==> config.mk <==
export PLATFORM = ihp-sg13g2
export DESIGN_NAME = lut_cfg_writer
export DESIGN_NICKNAME = d
export VERILOG_FILES = /design/src/rtl/lut_cfg_writer.sv
export SDC_FILE = /design/constraint.sdc
export NUM_CORES = 1
export LEC_CHECK = 0
export ABC_AREA = 1
export BUFFER_PORTS_ARGS = -buffer_cell sg13g2_buf_2
export CORE_UTILIZATION = 51
export DETAILED_ROUTE_END_ITERATION = 8
export MAX_ROUTING_LAYER = Metal4
export PLACE_DENSITY = 0.74
export SYNTH_ARGS = -nofsm -noshare
export SYNTH_HDL_FRONTEND = slang
export SYNTH_SLANG_ARGS = --single-unit
==> constraint.sdc <==
create_clock -name clk_i -period 1.4 [get_ports clk_i]
set_clock_uncertainty 0.1 [all_clocks]
set_input_delay 0.21 -clock clk_i [delete_from_list [all_inputs] [get_ports clk_i]]
set_output_delay 0.21 -clock clk_i [all_outputs]
set_load 0.03 [all_outputs]
==> src/rtl/lut_cfg_writer.sv <==
// Run-time loadable 4-input LUT: a 16-bit truth table is shifted MSB first into a shadow register, then committed atomically.
// Optional serial readback of the previous table is enabled with the LUT_CFG_READBACK_EN macro.
module lut_cfg_writer #(
    parameter logic [15:0] INIT = 16'h0000
) (
    input  logic        clk_i,
    input  logic        rst_i,
    input  logic [15:0] cfg_data_i,
    input  logic        cfg_valid_i,
    output logic        cfg_ready_o,
    output logic        busy_o,
    output logic        cfg_done_o,
`ifdef LUT_CFG_READBACK_EN
    output logic        cfg_dout_o,
`endif
    input  logic [3:0]  lut_i,
    output logic        lut_o
);

    typedef enum logic [1:0] {
        S_IDLE   = 2'd0,
        S_SHIFT  = 2'd1,
        S_COMMIT = 2'd2
    } state_t;

    state_t      r_state;
    logic [15:0] r_table;
    logic [15:0] r_shadow;
    logic [15:0] r_load;
    logic [3:0]  r_cnt;
    logic        r_done;

    always_ff @(posedge clk_i) begin
        if (rst_i) begin
            r_state  <= S_IDLE;
            r_table  <= INIT;
            r_shadow <= 16'h0000;
            r_load   <= 16'h0000;
            r_cnt    <= 4'd0;
            r_done   <= 1'b0;
        end else begin
            r_done <= 1'b0;
            case (r_state)
                S_IDLE: begin
                    if (cfg_valid_i) begin
                        r_load <= cfg_data_i;
`ifdef LUT_CFG_READBACK_EN
                        // Preloading the old table lets it stream out of shadow[15] as the new word shifts in.
                        r_shadow <= r_table;
`else
                        r_shadow <= 16'h0000;
`endif
                        r_cnt   <= 4'd0;
                        r_state <= S_SHIFT;
                    end
                end
                S_SHIFT: begin
                    r_shadow <= {r_shadow[14:0], r_load[15]};
                    r_load   <= {r_load[14:0], 1'b0};
                    r_cnt    <= r_cnt + 4'd1;
                    if (r_cnt == 4'd15) begin
                        r_state <= S_COMMIT;
                    end
                end
                S_COMMIT: begin
                    r_table <= r_shadow;
                    r_done  <= 1'b1;
                    r_state <= S_IDLE;
                end
                default: begin
                    r_state <= S_IDLE;
                end
            endcase
        end
    end

    assign cfg_ready_o = (r_state == S_IDLE);
    assign busy_o      = (r_state != S_IDLE);
    assign cfg_done_o  = r_done;
`ifdef LUT_CFG_READBACK_EN
    assign cfg_dout_o  = (r_state == S_SHIFT) ? r_shadow[15] : 1'b0;
`endif

    // Only the committed table drives the lookup, so a partial load is never visible.
    assign lut_o = r_table[lut_i];

endmodule

# Word level (Yosys, flattened, before mapping)
# Cells that the tools add are included.
[op_classes]
reduce_logical = 5
addsub = 1
eq_ne = 5
magnitude_cmp = 1
muxes = 12
[op_table]
columns = ["cell", "n"]
rows = [
  ["case mux 16 bit (2 select lines)", 2],
  ["2-to-1 mux 16 bit", 2],
  ["case mux 4 bit (2 select lines)", 1],
  ["< comparator 4 x 5 -> 1 bit, second input constant", 1],
  ["adder 4 x 1 -> 4 bit, second input constant", 1],
  ["binary-select mux 1 bit (select 4 bit)", 1],
  ["== test 4 bit, second input constant", 1],
  ["2-to-1 mux 2 bit", 2],
  ["2-to-1 mux 4 bit", 1],
  ["!= test 2 bit, second input constant", 2],
  ["case mux 2 bit (2 select lines)", 1],
  ["AND reduction 2 bit", 2],
  ["nonzero test 2 bit", 2],
  ["== test 2 x 1 -> 1 bit, second input constant", 1],
  ["== test 2 bit, second input constant", 1],
  ["logical NOT 2 bit", 1],
  ["2-to-1 mux 1 bit", 2],
]
[totals]
wordCells = 30
reg_bits = 55
out_inout_bits = 4

# Longest topological paths before layout
# Gate-level depths: netlist (run 1).
[depth]
ltp_word = 3
depth_mapped = 8
mapped_depth_nobuf = 7

# Worst setup path before layout (run 1)
# Ideal clock, no wire load.
[synth_timing]
kind = "in2out"
start = "input port lut_i[2]"
end = "output port lut_o"
cell_stages = 8
slack_ns = 0.296
required_time_ns = 1.090
arrival_ns = 0.794
path_cell_list = "buf_2 > inv_1 > nand2_1 > nand3_1 > nand3_1 > nand2_1 > nand2b_1 > nand2_1"
[synth_via]
elab_chain_cells = 2
[synth_rtl]
columns = ["item", "line_no", "rtl"]
rows = [
  ["start: declaration", "16", "input logic [3:0] lut_i,"],
  ["binary-select mux 1 bit (select 4 bit)", "85", "assign lut_o = r_table[lut_i];"],
  ["2-to-1 mux 1 bit (implied by the code)", "85", ""],
  ["end: declaration", "17", "output logic lut_o"],
]
# Every way passes these cells. The select of a mux whose other input is x is not followed.

# Final worst setup path (run 1)
[layout_timing]
start = "register r_table[10]"
end = "output port lut_o"
[layout_via]
elab_chain_cells = 2
[layout_rtl]
columns = ["item", "line_no", "rtl"]
rows = [
  ["start: declaration", "27", "logic [15:0] r_table;"],
  ["start signal: assignment", "66", "r_table <= r_shadow;"],
  ["binary-select mux 1 bit (select 4 bit)", "85", ""],
  ["2-to-1 mux 1 bit (implied by the code)", "85", ""],
]
# Every way passes these cells. The select of a mux whose other input is x is not followed.

==> flow_metrics.tcl, run 1 <==
set metrics [dict create \
    wire_per_inst_um 18.0 \
    via_count 2022 \
    power.density_nw_per_um2 589 \
    grt_remaining_overflow 0 \
    avgViaCountPerCell 5.25 \
    tap_cells 0 \
    die_area_sq_um 16900 \
    initial_core_util_pct 53.5 \
    max-cap-violations 0 \
    fin_nets 409 \
    clkTransAtPathRegs_ps 50 \
    cts.path.max_buffers 2 \
    max_freq_mhz 845 \
    tns_ps 0 \
    fin_util_pct 63.8 \
    fillers 451 \
    grt_max_degree 9 \
    grt_pass1_wl_um 11500 \
    first_pass_iters 4 \
    ant_nets 0 \
    syn2layout_area_growth_pct 19.3 \
    timing_hold_violations_final 0 \
    wirelength_um 6920 \
    multi_input_area_sq_um 1600 \
    post-cts-setup-buffers 0 \
    cts_resized 0 \
    setup.worst_path.end_class "output port" \
    ys_warn_count 1 \
    post-route-period-util_pct 84.6 \
    p_leak_uw 0.216 \
    worst_hold_path_type "input pin to flip-flop" \
    final_cell_mix "dfrbpq_1 (55), tiehi (55), a21oi_1 (49)" \
    syn_inst 282 \
    cp_cell_sequence "nand2_1 > nand3_1 > nand3_1 > nand2_1 > nand2_1 > nand2_1 > buf_2" \
    worst_setup_path_start_kind "flip-flop" \
    ctsRootBufferMaster "buf_4" \
    power_frac_comb_pct 11.1 \
    cp_num_buf_inv 1 \
    grt_use_total_pct 8.24 \
    internal_power_uw 2650 \
    drive_gt1_share_pct 10.6 \
    slew_headroom_pct 85.5 \
    synth_comb_area_leader "compound AO/OA/AOI/OAI gates" \
    cp.arrival_ps 870 \
    core_region_area_sq_um 8580 \
    synthXorXnorAreaFrac_pct 0 \
    status "complete, no violations" \
    cpMostUsedCell "nand2_1" \
    die_height_um 130 \
    drv_fanout 0 \
    cts_made_buffers 9 \
    cp.required_ps 1090 \
    synth-compound-area-share_pct 20.2 \
    vdd.ir_drop.worst_v 0.00482 \
    cts_tree "built" \
    synth.distinct_cells 17 \
    setup_violations 0 \
    syn_area_per_cell_sq_um 16.3 \
    antenna_found_initial 0 \
    place.gp.congestion 0.582 \
    critPathMaxStageDelay_ps 200 \
    die_x_um 130 \
    cpLargestDelayFamily "simple AND/OR/NAND/NOR gates" \
    crit_type "flip-flop to output port" \
    drv_slew 0 \
    post-dp-hpwl_um 5450 \
    ys_ff_latch 55 \
    cts.sinks 55 \
    p_sw_share_pct 17.8 \
    post-route-drc-count 0 \
    power.switching_uw 575 \
    ios 27 \
    drt_iter0_drc 97 \
    clock_latency_ps 230 \
    crit_fanout 2 \
    rsz0062_at_grt "false" \
    htreeDepth 3 \
    synthSimpleGateAreaFrac_pct 14.6 \
    antenna_cells 0 \
    rows 24 \
    synth.area.mux_share_pct 0 \
    io_buffers 26 \
    ys_seq_area_share_pct 58.8 \
    tightestPinTransition_ps 364 \
    fin_crit_ps 1180 \
    slowest_stage "dfrbpq_1" \
    seq_power_share_pct 71.6 \
    cts_hold_buffers 0 \
    seqCellArea_sq_um 2690 \
    p_clk_share_pct 17.3 \
    synth_area_sq_um 4590 \
    grt_pass1_vias 2094 \
]
## cell usage after synthesis, drive strengths merged
| cell type | number | area share [%] |
|---|---|---|
| dfrbpq | 55 | 59 |
| a21oi | 49 | 9.7 |
| o21ai | 33 | 6.5 |
| nor2 | 27 | 4.3 |
| inv | 25 | 3.0 |
| nand2 | 22 | 3.6 |
| buf | 19 | 3.2 |
| a22oi | 17 | 4.0 |
| nor2b | 15 | 3.0 |
| nand3 | 12 | 2.4 |
| nor3 | 4 | 0.79 |
| nor4 | 2 | 0.47 |
| nand2b | 1 | 0.20 |
| tiehi | 1 | 0.16 |
## logic make-up (layout without fill, tap and decap cells)
kind of cell | Yosys count | in the layout
AND/OR/NAND/NOR | 83 | 83
buffers and inverters | 44 | 93
other | 1 | 55
AO/OA/AOI/OAI | 99 | 99
flip-flops | 55 | 55
## cell type report
type | count | area share (%)
multi-input cells | 182 | 29.2
clock inverters | 1 | 0.0995
inverters | 25 | 2.52
clock buffers | 9 | 2.39
repair buffers | 58 | 9.22
tie cells | 55 | 7.29
flip-flops and latches | 55 | 49.2
## through the flow
stage	hold WS (ps)	cell area (sq um)	std cells	power [uW]	setup WS, ps
floorplan	166	4980	336	2580	296
global route	8.01	5470	385	3340	122
CTS	14.8	5470	385	3240	200
detailed placement	182	5340	375	2690	225
finish	24.5	5470	385	3220	216
global placement	182	5340	375	2690	248
## routing by layer
metal   share of wire (%)  GRT usage, %  vias to the layer above  routed length [um]
Metal5                  0             -                        -                   0
Metal4               0.42             0                        0                  29
Metal3                 45          9.21                       10                3100
Metal2                 55          15.2                      860                3790
Metal1                  -             -                     1152                   -
## power by group through the flow
stage          Combinational, uW  Sequential, uW  Clock, uW
2_1_floorplan                250            2330          0
3_3_place_gp                 350            2340          0
3_5_place_dp                 355            2340          0
4_1_cts                      357            2310        572
5_1_grt                      404            2310        625
6_report                     359            2310        556
## final timing paths
| kind | to | cells past startpoint | slack [ps] | start |
|---|---|---|---|---|
| max | lut_o | 7 | 220 | r_table[10]$_SDFFE_PP0P_ |
| max reg2reg | r_table[13]$_SDFFE_PP0P_ | 5 | 280 | r_state[1]$_SDFFE_PP0P_ |
| min | r_state[0]$_SDFFE_PP0P_ | 2 | 20 | rst_i |
| min reg2reg | r_cnt[1]$_SDFFE_PP0P_ | 2 | 200 | r_cnt[1]$_SDFFE_PP0P_ |
## registers in the layout, summed over array words and instances (netlist names)
register	count
cfg_done_o	1
r_table	16
r_cnt	4
r_shadow	16
r_state	2
r_load	16
No activity file was read; power rests on OpenSTA's default activity.
==> inputs of run 2 (changes only) <==
--- a/config.mk
+++ b/config.mk
@@ -5,12 +5,12 @@
 export SDC_FILE = /design/constraint.sdc
 export NUM_CORES = 1
 export LEC_CHECK = 0
-export ABC_AREA = 1
+export ABC_AREA = 0
 export BUFFER_PORTS_ARGS = -buffer_cell sg13g2_buf_2
 export CORE_UTILIZATION = 51
 export DETAILED_ROUTE_END_ITERATION = 8
 export MAX_ROUTING_LAYER = Metal4
-export PLACE_DENSITY = 0.74
+export PLACE_DENSITY = 0.76
 export SYNTH_ARGS = -nofsm -noshare
 export SYNTH_HDL_FRONTEND = slang
 export SYNTH_SLANG_ARGS = --single-unit
==> constraint.sdc (replaced) <==
create_clock -name clk_i -period 1.05 [get_ports clk_i]
set_clock_uncertainty 0.1 [all_clocks]
set_input_delay 0.1575 -clock clk_i [delete_from_list [all_inputs] [get_ports clk_i]]
set_output_delay 0.1575 -clock clk_i [all_outputs]
set_load 0.03 [all_outputs]
==> run 2 against run 1 <==
Effect of this change:
- register-to-register slack got worse by 220 ps
- final area up 3.6%
- the run now ends with negative setup slack unresolved
- synthesized cell count decreased by 9.9%
- first-iteration DRC count increased by 12%
- sequential power rose by 26%
==> flow_metrics.tcl, run 2 <==
set metrics [dict create \
    grt_pass1_vias 2023 \
    wire_per_inst_um 20.3 \
    status "complete, but fails checks" \
    post-route-drc-count 0 \
    holdWs_ps 11.3 \
    rsz0062_at_grt "true" \
    p_leak_uw 0.244 \
    cp.arrival_ps 910 \
    syn_inst 254 \
    grt_pass1_wl_um 11800 \
    initial_core_util_pct 52.8 \
    worstSetupStartpoint "r_table[13]$_SDFFE_PP0P_" \
    place.gp.congestion 0.548 \
    route.metal4.wl_um 217 \
    crit_type "flip-flop to output port" \
    die_x_um 132 \
    tightestPinTransition_ps 166 \
    ys_seq_area_share_pct 56.0 \
    slew_headroom_pct 93.4 \
    max_freq_mhz 853 \
    ys_warn_count 1 \
    post-dp-hpwl_um 5450 \
    setup_violations 1 \
    synth_top_cell_by_area "dfrbpq_1" \
    die_height_um 132 \
    final_cell_mix "tiehi (55), dfrbpq_1 (48), nor2_1 (39)" \
    max-cap-violations 0 \
    io_buffers 26 \
    core_region_area_sq_um 9120 \
    cts_made_buffers 9 \
    grt_max_degree 9 \
    cp.required_ps 790 \
    reg2reg_depth 5 \
    cts_tree "built" \
    fin_crit_ps 1170 \
    rows 25 \
    drive_gt1_share_pct 20.2 \
    critPathMaxStageDelay_ps 200 \
    avgViaCountPerCell 5.36 \
    synth.top_cell.area_share_pct 56.0 \
    htreeDepth 3 \
    clkTransAtPathRegs_ps 50 \
    ios 27 \
    fin_area_sq_um 5670 \
    drt_iter0_drc 109 \
    wirelength_metal2_um 4050 \
    cpMostUsedCell "mux4_1" \
    violations "negative setup slack" \
    ant_nets 0 \
    grt_remaining_overflow 0 \
    ctsRootBufferMaster "buf_4" \
    worstHoldPathCells 3 \
    reg2reg_from "r_state[1]$_SDFFE_PP0P_" \
    power.density_nw_per_um2 695 \
    p_total_uw 3940 \
    grt_use_total_pct 8.33 \
    cts.path.max_buffers 2 \
    cts.sinks 55 \
    setup.worst_path.end_class "output port" \
    fin_ws_ps -122 \
    die_area_sq_um 17500 \
    crit_fanout 2 \
    wirelength_um 7230 \
    min_from "cfg_data_i[0]" \
    syn2layout_area_growth_pct 17.8 \
    slowest_stage "mux4_1" \
    antenna_cells 0 \
    antenna_found_initial 0 \
    synth_area_sq_um 4810 \
    r2r-end "r_shadow[3]$_SDFFE_PP0P_" \
    post_dp_cell_area_sq_um 5440 \
    drv_slew 0 \
    via_count 1915 \
    syn_area_per_cell_sq_um 18.9 \
    vdd.ir_drop.worst_v 0.00534 \
    ys_ff_latch 55 \
    final_common_cell "tiehi" \
    first_pass_iters 4 \
    pre_cts_slack_ps -39.1 \
    cp_cell_sequence "mux4_1 > mux4_1 > buf_4" \
    ys_top_cells_by_count "dfrbpq_1 (55), nor2_1 (39), nand2_1 (35)" \
    post-route-period-util_pct 112 \
    worst_hold_path_type "input pin to flip-flop" \
    clock_latency_ps 230 \
    synth.distinct_cells 23 \
    drv_fanout 0 \
    fin_nets 381 \
    rrSetupSlack_ps 60 \
    worst_setup_path_start_kind "flip-flop" \
    synth_area_leaders "dfrbpq_1 (56%), nor2_1 (5.9%), nand2_1 (5.3%)" \
    reg_top3 "r_load (16), r_shadow (16), r_table (16)" \
    timing_hold_violations_final 0 \
    wl_metal3_um 2970 \
    hold_path_end "r_load[0]$_SDFFE_PP0P_" \
    tap_cells 0 \
    fillers 456 \
    synthMostInstantiatedCell "dfrbpq_1" \
    synth_flop_cell "dfrbpq_1" \
]
-- run 2: cell types whose count changed after synthesis, sizes merged, moves of 12 or more --
cell and delta:
a21oi -30, inv -23, nor2 +16, nor2b -15
o21ai -30, nand2 +13, a22oi -15, nor3 +12
and2 +16, mux2 +16, a21o +16
-- run 2: where the power goes --
group / internal [uW] / switching, uW / total, uW
Combinational: 143 / 137 / 280
Clock: 319 / 428 / 748
Sequential: 2890 / 21.5 / 2910
-- run 2: final cells by class --
class | instances | area (sq um) | share of cell area, %
multi-input combinational | 180 | 1900 | 33.5
inverter | 2 | 12.7 | 0.224
clock buffer | 9 | 131 | 2.30
sequential | 55 | 2710 | 47.7
clock inverter | 1 | 5.44 | 0.0960
timing repair buffer | 55 | 517 | 9.12
tie | 55 | 399 | 7.04
-- run 2: how the worst max path moves through the flow --
| stage | end | slack [ps] | depth (start not counted) |
|---|---|---|---|
| 3_3_place_gp | lut_o | -20 | 4 |
| 2_1_floorplan | lut_o | 20 | 3 |
| 3_5_place_dp | lut_o | -40 | 4 |
| 6_report | lut_o | -120 | 3 |
| 5_1_grt | lut_o | -170 | 3 |
| 4_1_cts | lut_o | -130 | 3 |
-- run 2: critical path, delay by kind of cell (launching register included) --
kind / cells / cell delay, ps
buffers and inverters: 1 / 100
flip-flops: 1 / 190
multiplexers: 2 / 390
-- run 2: stage by stage --
step                      cells  TNS (ps)  util (%)
after floorplan             308         0         -
after global placement      344     -19.3      59.7
after detailed placement    344     -39.1      59.7
after CTS                   356      -132      61.6
after global routing        357      -173      62.2
final                       357      -122      62.2
-- run 2: cell families (layout without fill, tap and decap cells) --
| kind of cell | Yosys count | after routing | synth area share [%] |
|---|---|---|---|
| simple gates | 119 | 119 | 20.2 |
| flops | 55 | 55 | 56.0 |
| compound gates | 40 | 40 | 8.82 |
| mux | 21 | 21 | 10.3 |
| buf+inv | 18 | 67 | 4.56 |
| other cells | 1 | 55 | 0.151 |
-- run 2: layer usage --
layer,up-vias,part of all wire (%),global-route usage (%)
Metal5,-,0,-
Metal4,0,3.0,0.135
Metal3,37,41,8.89
Metal2,827,56,15.8
Metal1,1051,-,-
-- run 2: timing repair --
action                                 CTS  global route
setup buffers                            1             1
cloned                                   0             0
endpoints found under the hold margin    1             0
hold buffers                             1             0
pin swaps                                0             2
gates resized for setup                  5            12
setup endpoints to repair                2            34
==> inputs of run 3 (changes only) <==
--- a/config.mk
+++ b/config.mk
@@ -7,10 +7,10 @@
 export LEC_CHECK = 0
 export ABC_AREA = 0
 export BUFFER_PORTS_ARGS = -buffer_cell sg13g2_buf_2
-export CORE_UTILIZATION = 51
+export CORE_UTILIZATION = 40
 export DETAILED_ROUTE_END_ITERATION = 8
 export MAX_ROUTING_LAYER = Metal4
-export PLACE_DENSITY = 0.76
+export PLACE_DENSITY = 0.6
 export SYNTH_ARGS = -nofsm -noshare
 export SYNTH_HDL_FRONTEND = slang
 export SYNTH_SLANG_ARGS = --single-unit
==> constraint.sdc (replaced) <==
create_clock -name clk_i -period 1.3 [get_ports clk_i]
set_clock_uncertainty 0.1 [all_clocks]
set_input_delay 0.195 -clock clk_i [delete_from_list [all_inputs] [get_ports clk_i]]
set_output_delay 0.195 -clock clk_i [all_outputs]
set_load 0.03 [all_outputs]
==> run 3 against run 2 <==
Effect of this change:
- the run now ends clean
- sequential share of layout area rose by 0.77 points
- register-to-register slack improved by 80 ps
- clock-buffer cell count did not move
- critical path depth did not move
- flip-flop and latch count did not move
- combinational power fell by 26%
- setup slack improved by 200 ps
- worst hold slack improved by 32 ps
- critical endpoint unchanged
- highest routed layer unchanged
==> flow_metrics.tcl, run 3 (synthesized netlist as in run 2, its figures left out) <==
set metrics [dict create \
    grt_remaining_overflow 0 \
    worst_hold_path_type "input pin to flip-flop" \
    post-cts-setup-buffers 0 \
    die_x_um 145 \
    worst_setup_path_start_kind "flip-flop" \
    ant_nets 0 \
    tightestPinTransition_ps 232 \
    grt_use_metal4_pct 0 \
    drive_gt1_share_pct 15.1 \
    avgViaCountPerCell 5.35 \
    tap_cells 0 \
    p_leak_uw 0.390 \
    grt_pass1_wl_um 11900 \
    fillers 707 \
    busiest_layer "Metal2" \
    final_cell_mix "dfrbpq_1 (55), tiehi (55), nor2_1 (39)" \
    post-dp-hpwl_um 5480 \
    wirelength_um 7150 \
    tns_ps 0 \
    antenna_found_initial 0 \
    fin_util_pct 48.2 \
    setup_violations 0 \
    crit_fanout 2 \
    max_freq_mhz 816 \
    crit_type "flip-flop to output port" \
    drv_slew 0 \
    cp.required_ps 1000 \
    core_region_area_sq_um 11500 \
    drt_iter0_drc 93 \
    place.gp.congestion 0.558 \
    die_height_um 145 \
    wire_per_inst_um 20.4 \
    clkTransAtPathRegs_ps 50 \
    seqCellArea_sq_um 2690 \
    status "complete, no violations" \
    post-route-period-util_pct 94.3 \
    rows 28 \
    die_area_sq_um 20900 \
    cts_resized 0 \
    fin_crit_ps 1230 \
    htreeDepth 3 \
    drv_fanout 0 \
    cts_made_buffers 9 \
    cts.sinks 55 \
    slew_headroom_pct 90.7 \
    use_metal3_pct 8.27 \
    vdd.ir_drop.worst_v 0.00388 \
    clock_latency_ps 240 \
    multi_input_area_sq_um 1890 \
    fin_nets 374 \
    max-cap-violations 0 \
    cts_hold_buffers 0 \
    ctsRootBufferMaster "buf_4" \
    cts.path.max_buffers 2 \
    rrSetupSlack_ps 140 \
    cp.arrival_ps 930 \
    power.density_nw_per_um2 571 \
    grt_pass1_vias 2032 \
    cts_tree "built" \
    metal2_usage_pct 12.1 \
    syn2layout_area_growth_pct 15.4 \
    grt_max_degree 9 \
    ios 27 \
    initial_core_util_pct 41.7 \
    antenna_cells 0 \
    post-route-drc-count 0 \
    via_count 1874 \
    reg_top3 "r_load (16), r_shadow (16), r_table (16)" \
    rsz0062_at_grt "false" \
    first_pass_iters 4 \
    setup.worst_path.end_class "output port" \
    grt_use_total_pct 6.94 \
    timing_hold_violations_final 0 \
    io_buffers 26 \
]
## run 3: per-stage QoR
stage	worst slack, ps	power, uW	instance area, sq um	hold WS (ps)	instances
global placement	154	2590	5420	188	340
global route	9.03	3280	5550	33.1	350
CTS	54.6	3200	5550	29.2	350
detailed placement	142	2590	5420	194	340
floorplan	190	2550	5200	173	308
finish	74.6	3170	5550	43.8	350
## run 3: layout make-up
class,instances,share of cell area [%]
timing repair buffer,48,7.61
tie,55,7.19
sequential,55,48.5
multi-input combinational,180,34.0
clock inverter,1,0.0980
clock buffer,9,2.35
inverter,2,0.196
## run 3: final timing paths
path / from / to / cells past startpoint
worst max-delay path: r_table[14]$_SDFFE_PP0P_ / lut_o / 3
worst min-delay path: cfg_data_i[0] / r_load[0]$_SDFFE_PP0P_ / 3
worst max register to register: r_state[1]$_SDFFE_PP0P_ / r_load[7]$_SDFFE_PP0P_ / 5
worst min register to register: r_table[2]$_SDFFE_PP0P_ / r_table[2]$_SDFFE_PP0P_ / 2
## run 3: where the power goes
part           internal, uW  total (uW)  switching, uW
combinational           102         208            106
clock                   258         610            352
sequential             2330        2350           18.1
## run 3: per-layer routing
| layer | up-vias | wire, um |
|---|---|---|
| Metal5 | - | 0 |
| Metal4 | 0 | 60 |
| Metal3 | 18 | 3220 |
| Metal2 | 814 | 3870 |
| Metal1 | 1042 | - |
## run 3: worst max-delay path, stage by stage, from the launching register on
cell and delay [ps]:
dfrbpq_1 200, mux4_1 190, mux4_1 190, buf_2 110
